$ cat config.mk
export PLATFORM = asap7
export DESIGN_NAME = pc_fetch_unit
export DESIGN_NICKNAME = d
export VERILOG_FILES = /design/src/rtl/rv32i_pkg.sv /design/src/rtl/pc_src_mux.sv /design/src/rtl/pc_fetch_unit.sv
export SDC_FILE = /design/constraint.sdc
export NUM_CORES = 1
export LEC_CHECK = 0
export BUFFER_PORTS_ARGS = -buffer_cell BUFx2_ASAP7_75t_R
export CAP_MARGIN = 20
export CORE_MARGIN = 1
export CORE_UTILIZATION = 50
export CORNER = BC
export CTS_CLUSTER_SIZE = 25
export DETAILED_ROUTE_END_ITERATION = 12
export PLACE_DENSITY = 0.8
export SETUP_SLACK_MARGIN = 15.0
export SLEW_MARGIN = 5
export SYNTH_ARGS = -nofsm -noshare
export SYNTH_HDL_FRONTEND = slang
export SYNTH_SLANG_ARGS = --single-unit
$ cat constraint.sdc
# times in ps, capacitances in fF
create_clock -name clk_i -period 255 [get_ports clk_i]
set_input_delay 38.25 -clock clk_i [delete_from_list [all_inputs] [get_ports clk_i]]
set_output_delay 38.25 -clock clk_i [all_outputs]
set_load 3 [all_outputs]
$ cat src/rtl/rv32i_pkg.sv
// rtl/rv32i_pkg.sv - shared RV32I widths, fetch FSM encoding and PC helpers
package rv32i_pkg;

   localparam int XLEN = 32;
   localparam int ILEN = 32;

   localparam logic [XLEN-1:0] PC_INC        = 32'd4;
   localparam logic [XLEN-1:0] PC_ALIGN_MASK = 32'hFFFF_FFFC;

   typedef enum logic [1:0] {
      FETCH_SETUP = 2'd0,
      FETCH_REQ   = 2'd1,
      FETCH_WAIT  = 2'd2
   } fetch_state_e;

   function automatic logic [XLEN-1:0] align_pc(input logic [XLEN-1:0] addr);
      return addr & PC_ALIGN_MASK;
   endfunction

endpackage

$ cat src/rtl/pc_src_mux.sv
// rtl/pc_src_mux.sv - next-PC select between sequential PC and redirect target
module pc_src_mux #(
   parameter int WIDTH = 32
) (
   input  logic [WIDTH-1:0] zero_i,
   input  logic [WIDTH-1:0] one_i,
   input  logic             pc_src_i,
   output logic [WIDTH-1:0] pc_o
);

   assign pc_o = pc_src_i ? one_i : zero_i;

endmodule

$ cat src/rtl/pc_fetch_unit.sv
// rtl/pc_fetch_unit.sv - single-outstanding instruction fetch with redirect/kill
// and a one-entry output buffer toward decode.
module pc_fetch_unit
   import rv32i_pkg::*;
#(
   parameter logic [31:0] RESET_PC = 32'h0000_0000
) (
   input  logic        clk_i,
   input  logic        rst_ni,
   input  logic        pc_src_i,
   input  logic [31:0] target_i,
   output logic        imem_req_o,
   output logic [31:0] imem_addr_o,
   input  logic        imem_gnt_i,
   input  logic        imem_rvalid_i,
   input  logic [31:0] imem_rdata_i,
   output logic        instr_valid_o,
   output logic [31:0] instr_o,
   output logic [31:0] instr_pc_o,
   input  logic        instr_ready_i
);

   fetch_state_e    state_q, state_d;
   logic [XLEN-1:0] fetch_pc_q, fetch_pc_d;
   logic [XLEN-1:0] issued_pc_q, issued_pc_d;
   logic            kill_q, kill_d;
   logic            instr_valid_q, instr_valid_d;
   logic [ILEN-1:0] instr_q, instr_d;
   logic [XLEN-1:0] instr_pc_q, instr_pc_d;

   logic            buf_free;
   logic            mem_req;
   logic            req_accept;
   logic            rsp_deliver;
   logic [XLEN-1:0] seq_pc;
   logic [XLEN-1:0] target_aligned;
   logic [XLEN-1:0] next_pc;

   // A request may only go out when its response is guaranteed a buffer slot.
   assign buf_free    = !instr_valid_q || instr_ready_i;
   assign mem_req     = (state_q == FETCH_REQ) && buf_free;
   assign req_accept  = mem_req && imem_gnt_i;
   assign rsp_deliver = (state_q == FETCH_WAIT) && imem_rvalid_i && !kill_q && !pc_src_i;

   assign seq_pc         = issued_pc_q + PC_INC;
   assign target_aligned = align_pc(target_i);

   pc_src_mux #(
      .WIDTH (XLEN)
   ) u_pc_src_mux (
      .zero_i   (seq_pc),
      .one_i    (target_aligned),
      .pc_src_i (pc_src_i),
      .pc_o     (next_pc)
   );

   always_comb begin
      state_d       = state_q;
      fetch_pc_d    = fetch_pc_q;
      issued_pc_d   = issued_pc_q;
      kill_d        = kill_q;
      instr_valid_d = instr_valid_q;
      instr_d       = instr_q;
      instr_pc_d    = instr_pc_q;

      if (instr_valid_q && instr_ready_i) begin
         instr_valid_d = 1'b0;
      end

      case (state_q)
         FETCH_SETUP: begin
            state_d = FETCH_REQ;
         end
         FETCH_REQ: begin
            if (req_accept) begin
               state_d     = FETCH_WAIT;
               issued_pc_d = fetch_pc_q;
               kill_d      = pc_src_i;
            end
         end
         FETCH_WAIT: begin
            if (imem_rvalid_i) begin
               state_d = FETCH_REQ;
               kill_d  = 1'b0;
            end else if (pc_src_i) begin
               kill_d = 1'b1;
            end
         end
         default: begin
            state_d = FETCH_SETUP;
         end
      endcase

      if (rsp_deliver) begin
         instr_d       = imem_rdata_i;
         instr_pc_d    = issued_pc_q;
         instr_valid_d = 1'b1;
      end

      // The mux already gives the redirect target priority over issued_pc+4.
      if (rsp_deliver || pc_src_i) begin
         fetch_pc_d = next_pc;
      end

      if (pc_src_i) begin
         instr_valid_d = 1'b0;
      end
   end

   always_ff @(posedge clk_i) begin
      if (!rst_ni) begin
         state_q       <= FETCH_SETUP;
         fetch_pc_q    <= RESET_PC;
         issued_pc_q   <= RESET_PC;
         kill_q        <= 1'b0;
         instr_valid_q <= 1'b0;
         instr_q       <= '0;
         instr_pc_q    <= '0;
      end else begin
         state_q       <= state_d;
         fetch_pc_q    <= fetch_pc_d;
         issued_pc_q   <= issued_pc_d;
         kill_q        <= kill_d;
         instr_valid_q <= instr_valid_d;
         instr_q       <= instr_d;
         instr_pc_q    <= instr_pc_d;
      end
   end

   assign imem_req_o    = mem_req;
   assign imem_addr_o   = fetch_pc_q;
   assign instr_valid_o = instr_valid_q;
   assign instr_o       = instr_q;
   assign instr_pc_o    = instr_pc_q;

endmodule
Word-level counts from Yosys, hierarchy flattened --
Cells that the tools add are included.
Operators by class: eq/ne operators 5, reduce and logical (&&, ||, !) cells 18, $add $sub $neg 1, bitwise gates (word level) 1, multiplexer cells 10
Operators with widths (number):
- 32-bit by 3-bit adder with 32-bit output (second input constant) | 1
- 32-bit 2-to-1 mux | 1
- 1-bit logical AND | 6
- 2-bit one-hot mux with 3 select lines | 1
- 1-bit 2-to-1 mux | 5
- 2-bit 2-to-1 mux | 2
- 2-bit inequality test (second input constant) | 2
- 2-bit AND reduction | 2
- 2-bit nonzero test | 2
- 1-bit logical NOT | 3
- 3-bit inequality test (second input constant) | 1
- 3-bit AND reduction | 1
- 2-bit by 1-bit equality test with 1-bit output (second input constant) | 1
- 2-bit equality test (second input constant) | 1
- 2-bit logical NOT | 1
- 1-bit logical OR | 2
- 1-bit one-hot mux with 2 select lines | 1
- 2-bit OR reduction | 1
- 1-bit inverter | 1
Word-level totals: output and inout bits 98, flip-flop bits (word level) 132, logic and storage cells 42, input port bits 70

Longest topological paths before layout --
Gate-level depths: netlist (run 1).
depth after elaboration 6, depth in mapped cells 7, mapped depth without buffers 6

By module --
A second synthesis (run 1) with hierarchy kept.
Second synthesis, totals: cells, all modules 734, area total of the unflattened synthesis 91.315 µm²
By module, submodules not included:
- pc_fetch_unit | sequential area each 38.491 µm², cells each 663, times used 1, area an instance 84.433 µm²
- pc_src_mux | sequential area each 0.000 µm², cells each 71, times used 1, area an instance 6.882 µm²

Least setup slack after synthesis (run 1) --
OpenSTA, ideal clock, no wires.
path kind register -> register, start register issued_pc_q[19], end register fetch_pc_q[31] (netlist: imem_addr_o[31]), cell stages (with the launch flop) 7, path slack 25.8 ps, path buffers 0, clock period less this slack 229.2 ps, arrival 214.0 ps, setup time 15.2 ps, data required time 239.8 ps, cells stage by stage DFFHQNx1 -> OR5x1 -> OR4x1 -> OR5x1 -> OR3x1 -> XNOR2x2 -> OA211x2
On the way: word-level cells in the longest chain between the ends 2
Ends and longest elaborated chain:
- start: declaration | line pc_fetch_unit.sv:25 | logic [XLEN-1:0] issued_pc_q, issued_pc_d;
- start signal: assignment | line pc_fetch_unit.sv:122 | issued_pc_q <= issued_pc_d;
- 32-bit by 3-bit adder with 32-bit output | line pc_fetch_unit.sv:45 | assign seq_pc = issued_pc_q + PC_INC;
- 32-bit 2-to-1 mux | line pc_src_mux.sv:11 | assign pc_o = pc_src_i ? one_i : zero_i;
- end signal: assignment | line pc_fetch_unit.sv:121 | fetch_pc_q <= fetch_pc_d;
- end: declaration | line pc_fetch_unit.sv:24 | logic [XLEN-1:0] fetch_pc_q, fetch_pc_d;
No other way between the ends. A chain may end at the register's enable or synchronous reset.

Worst setup path after layout (run 1) --
Same ends and word-level chain as after synthesis.

==> results of run 1 <==
-- layout by cell type, fill, tap and decap left out, types with 2 or more instances in the layout --
master,synthesis,routed
AND2x2,15,15
AND3x1,12,12
AND4x1,4,3
AO21x1,118,118
AO221x1,5,5
AO22x1,7,7
AO32x1,7,7
BUFx10,0,16
BUFx2,56,212
BUFx24,0,4
BUFx3,1,20
BUFx4f,0,2
BUFx6f,0,5
DFFHQNx1,132,132
INVx1,138,137
INVx3,0,7
NAND2x1,12,11
NOR2x1,4,4
OA211x2,110,110
OA21x2,17,17
OAI21x1,8,8
OR2x2,3,3
OR3x1,25,25
OR4x1,6,6
OR5x1,4,4
XNOR2x2,11,11
-- area by class of cell --
cell class	count	area, um^2	share of cell area (%)
Clock buffer	24	5.424	4.940
Clock inverter	8	0.6269	0.5710
Inverter	138	6.051	5.511
Multi-Input combinational cell	373	38.55	35.11
Sequential cell	132	38.49	35.06
Tap cell	96	2.799	2.549
Timing Repair Buffer	236	17.86	16.27
-- kinds of logic after synthesis --
group                     after synthesis  share of synthesized area, %
buffers and inverters                 195                         11.71
and+or+nand+nor                        87                         9.132
AOI/OAI and AO/OA                     274                         32.78
DFF                                   132                         44.15
xor gates and xnor gates               12                         2.224
-- metrics by stage --
stage	power [mW]	hold WS, ps
final	2.096	3.463
after global routing	2.138	-0.1071
after CTS	2.094	0.3962
after detailed placement	1.135	52.96
after global placement	1.134	52.91
after floorplan	1.069	45.91
-- repair_timing --
action	in CTS	in global routing
pin swaps	1	0
hold buffers	41	4
setup buffers	1	2
cloned	0	1
setup endpoints to repair	1	1
endpoints found under the hold margin	41	4
-- metal layers --
layer | part of all wire (%) | routed length [um] | global-route usage (%) | vias to the layer above
M7 | 0 | 0 | 0 | -
M6 | 0 | 0 | 0 | 0
M5 | 5.4 | 112 | 4.164 | 0
M4 | 13 | 265 | 4.036 | 136
M3 | 46 | 966 | 20.48 | 532
M2 | 35 | 733 | 24.37 | 3782
M1 | - | - | - | 2799
-- flip-flops by register name, summed over array words and instances, names as in the netlist --
register / count
imem_addr_o: 32
instr_o: 32
instr_pc_o: 32
issued_pc_q: 32
state_q: 2
instr_valid_o: 1
kill_q: 1
-- power groups by stage --
| stage | clock network [mW] | logic, mW | registers, mW |
|---|---|---|---|
| floorplan | 0 | 0.197 | 0.872 |
| global placement | 0 | 0.261 | 0.872 |
| detailed placement | 0 | 0.263 | 0.873 |
| CTS | 0.965 | 0.279 | 0.850 |
| global route | 0.992 | 0.295 | 0.850 |
| finish | 0.963 | 0.284 | 0.849 |
-- critical path, cell delays in order (launching register included) --
cell,delay (ps)
DFFHQNx1,48
OR5x1,39
OR4x1,35
OR5x1,39
OR3x1,26
XNOR2x2,22
OA211x2,18
-- final timing paths --
check | from | endpoint | slack, ps | cells after the start
max | issued_pc_q[19] | imem_addr_o[31] | 21 | 6
min | target_i[17] | imem_addr_o[17] | 3 | 3
max reg2reg | issued_pc_q[19] | imem_addr_o[31] | 21 | 6
min reg2reg | imem_addr_o[24] | issued_pc_q[24] | 51 | 2
==> key figures, run 1 <==
Synthesis
  • Top-area cell type share of the netlist area: 44.15%
  • Main synth FF type: DFFHQNx1
  • Leading cell type by number of instances after synthesis: INVx1
  • Mapped cell area: 87.17 um^2
  • Synthesized instance count: 700
  • Most frequent cells after synthesis: 138 x INVx1, 132 x DFFHQNx1, 118 x AO21x1
  • Cell accounting for the most synthesized area: DFFHQNx1
  • Seq/Total Area, Yosys: 44.15%
  • Mean post-synth cell area: 0.1245 um^2
  • Unique cell type count in the Yosys netlist: 26
  • Syn nets: 770
  • Top cells by area, synth: DFFHQNx1 44%, OA211x2 15%, AO21x1 12%, INVx1 6.9%, BUFx2 4.7%
  • Synth Warn #: 1
  • Ys async rst share: 0%
  • Seq cells post-synth: 132

Routing
  • Detailed Route WL: 2078 um
  • Antenna viol nets, final: 0
  • Drt pass-1 iters: 4
  • DR vias/cell: 7.199
  • WL/cell: 2.064 um
  • Initial drt markers: 216
  • Residual DRC: 0
  • Routed via count: 7,249

Pwr
  • Combinational power share: 13.5%
  • Clock Power Share: 45.9%
  • Max VDD drop: 6.368 mV
  • PwrDens: 19,090 mW/mm^2
  • Lkg Pwr: 74.07 nW
  • NetSw: 0.5026 mW
  • Switching share of power: 23.98%
  • Part of the power in registers: 40.5%
  • Internal power: 1.593 mW

Timing
  • Tightest Pin Transition: 93.49 ps
  • Fin crit share: 91.95%
  • Hold Violations, Final: 0
  • Setup TNS: 0 ps
  • Slack of the critical path: 20.52 ps
  • Max Clock Freq: 4265 MHz
  • RSZ-0062 raised after global routing: no
  • Max Transition Viols Final: 0
  • Clk_skew: 3.850 ps
  • Worst rel slew slack: 70.79%
  • Endpoints failing setup: 0
  • Post-route minimum period: 234.5 ps

CTS
  • Clock latency on the worst-skew pair: 62 ps
  • Quantity of gates resized following cts: 0
  • CTS Buf Count: 17
  • Root buffer cell: BUFx4
  • Htree depth: 4
  • CTS Buffer Depth: 2
  • Clock Sinks: 132
  • CTS tree: done
  • Clock slew at reported path FFs: 11 ps

Layout
  • Area delta synth->final: 25.96%
  • Util after Layout: 64.30%
  • Fill cells: 917
  • Finished Layout Cells: 1,007
  • Share of layout cells above drive strength 1: 47.09%
  • Final instance area: 109.8 um^2
  • N_diodes: 0
  • Final #Nets: 968

Die
  • Top Ports: 168
  • Die H: 15.20 um
  • Starting Density: 51.05%
  • Core area: 170.8 um^2
  • Rows: 48
  • Die area: 231.2 um^2
  • Die W: 15.20 um

Job
  • Max-Cap Viols: 0

Global routing
  • Grt ovf: 0
  • Vias in the first global route: 6,644
  • First-pass GRT wire length: 3181 um
  • Largest net degree at the start of global routing: 60
  • GRT Total Usage: 10.80%

Worst setup path
  • CP Class: register to register
  • Element type at the critical path end: register
  • Critical Path RT: 308 ps
  • CP arrival: 287 ps
  • Startpoint class of the critical path: register
  • Largest fanout on the critical path: 5

Worst hold path
  • Worst min path class: primary input to register

Placed design
  • Pre-CTS WS: 17.42 ps
  • Buffers added on ports: 165
  • DP HPWL: 1404 um
  • # placed instances: 926
  • Placed Area: 100.1 um^2
  • GP Congestion: 0.5510

Outcome
  • Outcome: finished clean
Power figures use the tool's default switching activity.
==> inputs of run 2 (changes only) <==
--- a/config.mk
+++ b/config.mk
@@ -9,3 +9,3 @@
 export CAP_MARGIN = 20
-export CORE_MARGIN = 1
+export CORE_MARGIN = 2
 export CORE_UTILIZATION = 50
--- a/constraint.sdc
+++ b/constraint.sdc
@@ -4,2 +4,2 @@
 set_output_delay 38.25 -clock clk_i [all_outputs]
-set_load 3 [all_outputs]
+set_load 5 [all_outputs]
==> run 2 against run 1 <==
Effect of this change: worst setup slack better by 0.85 ps; maximum frequency is 0.36% higher; final cell count is 0.20% lower; clock-buffer cell count is 4 higher; routed wire length is 8.1% higher; sequential share of layout area hardly changed; clock power is 2.9% lower; largest cell class unchanged; highest routed layer unchanged.
==> key figures, run 2 (synthesized netlist as in run 1, its figures left out) <==
Global routing
  • Vias in the first global route: 6,696 (was 6,644)
  • Grt ovf: 0 (unchanged)
  • Largest net degree at the start of global routing: 62 (was 60)
  • First-pass GRT wire length: 3464 um (was 3181 um)
  • GRT Total Usage: 9.020% (was 10.80%)

Timing
  • Hold Violations, Final: 0 (unchanged)
  • Worst rel slew slack: 66.73% (was 70.79%)
  • Slack of the critical path: 21.37 ps (was 20.52 ps)
  • Fin crit share: 91.62% (was 91.95%)
  • Setup TNS: 0 ps (unchanged)
  • Endpoints failing setup: 0 (unchanged)
  • Tightest Pin Transition: 106.5 ps (was 93.49 ps)
  • RSZ-0062 raised after global routing: no (unchanged)
  • Max Transition Viols Final: 0 (unchanged)
  • Clk_skew: 4.201 ps (was 3.850 ps)
  • Max Clock Freq: 4280 MHz (was 4265 MHz)
  • Post-route minimum period: 233.6 ps (was 234.5 ps)

Routing
  • WL M2: 804 um (was 733 um)
  • WL/cell: 2.236 um (was 2.064 um)
  • Routed length on M4: 267 um (was 265 um)
  • DR vias/cell: 7.251 (was 7.199)
  • Antenna viol nets, final: 0 (unchanged)
  • Detailed Route WL: 2247 um (was 2078 um)
  • Initial drt markers: 212 (was 216)
  • Routed via count: 7,287 (was 7,249)
  • Residual DRC: 0 (unchanged)
  • Drt pass-1 iters: 4 (unchanged)
  • Routed M3 length: 1062 um (was 966 um)

Worst setup path
  • Element type at the critical path end: register (unchanged)
  • CP arrival: 286 ps (was 287 ps)
  • Critical Path RT: 307 ps (was 308 ps)
  • Top delay family on crit path: simple AND/OR/NAND/NOR gates (unchanged)
  • Critical path cell sequence: OR5x1 > OR4x1 > OR5x1 > OR3x1 > XNOR2x2 > OA211x2 (unchanged)
  • Critical R2R Launch: issued_pc_q[20] (was issued_pc_q[19])
  • CP max stage delay: 44 ps (was 48 ps)
  • Critical R2R Capture: imem_addr_o[31] (unchanged)
  • Largest fanout on the critical path: 4 (was 5)
  • WP buf/inv: 0 (unchanged)
  • Startpoint class of the critical path: register (unchanged)
  • CP Depth: 6 (unchanged)
  • CP Class: register to register (unchanged)
  • Worst reg2reg path depth: 6 (unchanged)
  • R2R Setup Slk: 21 ps (about the same)
  • CP max stage cell: DFFHQNx1 (unchanged)
  • CP most frequent cell: OR5x1 (unchanged)

Placed design
  • Pre-CTS WS: 17.45 ps (was 17.42 ps)
  • GP Congestion: 0.5689 (was 0.5510)
  • Placed Area: 99.96 um^2 (was 100.1 um^2)
  • DP HPWL: 1558 um (was 1404 um)
  • Buffers added on ports: 165 (unchanged)
  • # placed instances: 924 (was 926)

Job
  • Max-Cap Viols: 0 (unchanged)

Die
  • Top Ports: 168 (unchanged)
  • Core area: 170.1 um^2 (was 170.8 um^2)
  • Die area: 296.0 um^2 (was 231.2 um^2)
  • Rows: 48 (unchanged)
  • Starting Density: 51.26% (was 51.05%)
  • Die H: 17.20 um (was 15.20 um)
  • Die W: 17.20 um (was 15.20 um)

CTS
  • CTS Buffer Depth: 2 (unchanged)
  • Root buffer cell: BUFx4 (unchanged)
  • Clock Sinks: 132 (unchanged)
  • Clock latency on the worst-skew pair: 62 ps (about the same)
  • Clock slew at reported path FFs: 11 ps (about the same)
  • Htree depth: 4 (unchanged)
  • CTS Buf Count: 17 (unchanged)
  • CTS tree: done (unchanged)

Pwr
  • Part of the power in registers: 40.8% (was 40.5%)
  • Internal power: 1.594 mW (was 1.593 mW)
  • Lkg Pwr: 74.26 nW (was 74.07 nW)
  • NetSw: 0.4924 mW (was 0.5026 mW)
  • PwrDens: 18,990 mW/mm^2 (was 19,090 mW/mm^2)
  • Clock Power Share: 44.8% (was 45.9%)
  • Max VDD drop: 6.437 mV (was 6.368 mV)
  • Combinational power share: 14.4% (was 13.5%)
  • Switching share of power: 23.60% (was 23.98%)

Worst hold path
  • Hold endpoint: imem_addr_o[29] (was imem_addr_o[17])
  • Worst Min Path Start: target_i[29] (was target_i[17])
  • WHS Path Cells: 3 (unchanged)
  • Worst min path class: primary input to register (unchanged)

Outcome
  • Outcome: finished clean (unchanged)

Layout
  • Finished Layout Cells: 1,005 (was 1,007)
  • Area delta synth->final: 26.02% (was 25.96%)
  • Final #Nets: 966 (was 968)
  • Most frequent cells in the layout: 213 x BUFx2, 136 x INVx1, 131 x DFFHQNx1 (was 212 x BUFx2, 137 x INVx1, 132 x DFFHQNx1)
  • Final instance area: 109.9 um^2 (was 109.8 um^2)
  • N_diodes: 0 (unchanged)
  • Commonest non-fill, non-tap cell in the layout: BUFx2 (unchanged)
  • Share of layout cells above drive strength 1: 47.19% (was 47.09%)
-- run 2: power groups by stage --
stage	registers, mW	clock network [mW]	logic [mW]
2_1_floorplan	0.872	0	0.211
3_3_place_gp	0.873	0	0.273
3_5_place_dp	0.873	0	0.275
4_1_cts	0.851	0.941	0.293
5_1_grt	0.852	0.966	0.313
6_report	0.850	0.935	0.301
-- run 2: tightest hold or removal path, cell delays in order --
cell and delay [ps]:
BUFx2 10, AO22x1 14, AO32x1 13
-- run 2: what timing repair did --
action,in CTS,in global routing
hold endpoints to repair,41,4
hold buffers,41,4
setup buffers,1,3
gates resized for setup,5,6
pin swaps,0,0
setup endpoints to repair,1,2
-- run 2: per-stage QoR --
stage,power (mW),hold WS [ps],util [%]
after global placement,1.147,52.86,58.78
after floorplan,1.083,45.91,-
after global routing,2.131,0.1770,64.60
after detailed placement,1.148,53.61,58.78
final,2.087,3.240,64.60
after CTS,2.085,1.046,64.12
-- run 2: how the worst max path moves through the flow --
stage                      endpoint       startpoint  slack, ps
floorplan           imem_addr_o[31]  issued_pc_q[19]         26
CTS                      imem_req_o       state_q[1]         19
detailed placement  imem_addr_o[31]  issued_pc_q[19]         17
finish              imem_addr_o[31]  issued_pc_q[20]         21
global route             imem_req_o       state_q[0]         14
global placement    imem_addr_o[31]  issued_pc_q[19]         18
-- run 2: layout make-up --
cell class	instances	area, um^2
tap	96	2.799
sequential	132	38.51
clock inverter	4	0.2916
multi-input combinational	373	38.55
fill	896	60.20
clock buffer	28	5.584
timing repair buffer	234	18.06
inverter	138	6.065
-- run 2: metal layers --
metal / track usage [%] / vias up / share of wire, %
M7: 0 / - / 0
M3: 17.48 / 535 / 47
M6: 0 / 0 / 0
M1: - / 2795 / -
M4: 4.202 / 122 / 12
M5: 3.332 / 0 / 5.0
M2: 19.06 / 3835 / 36
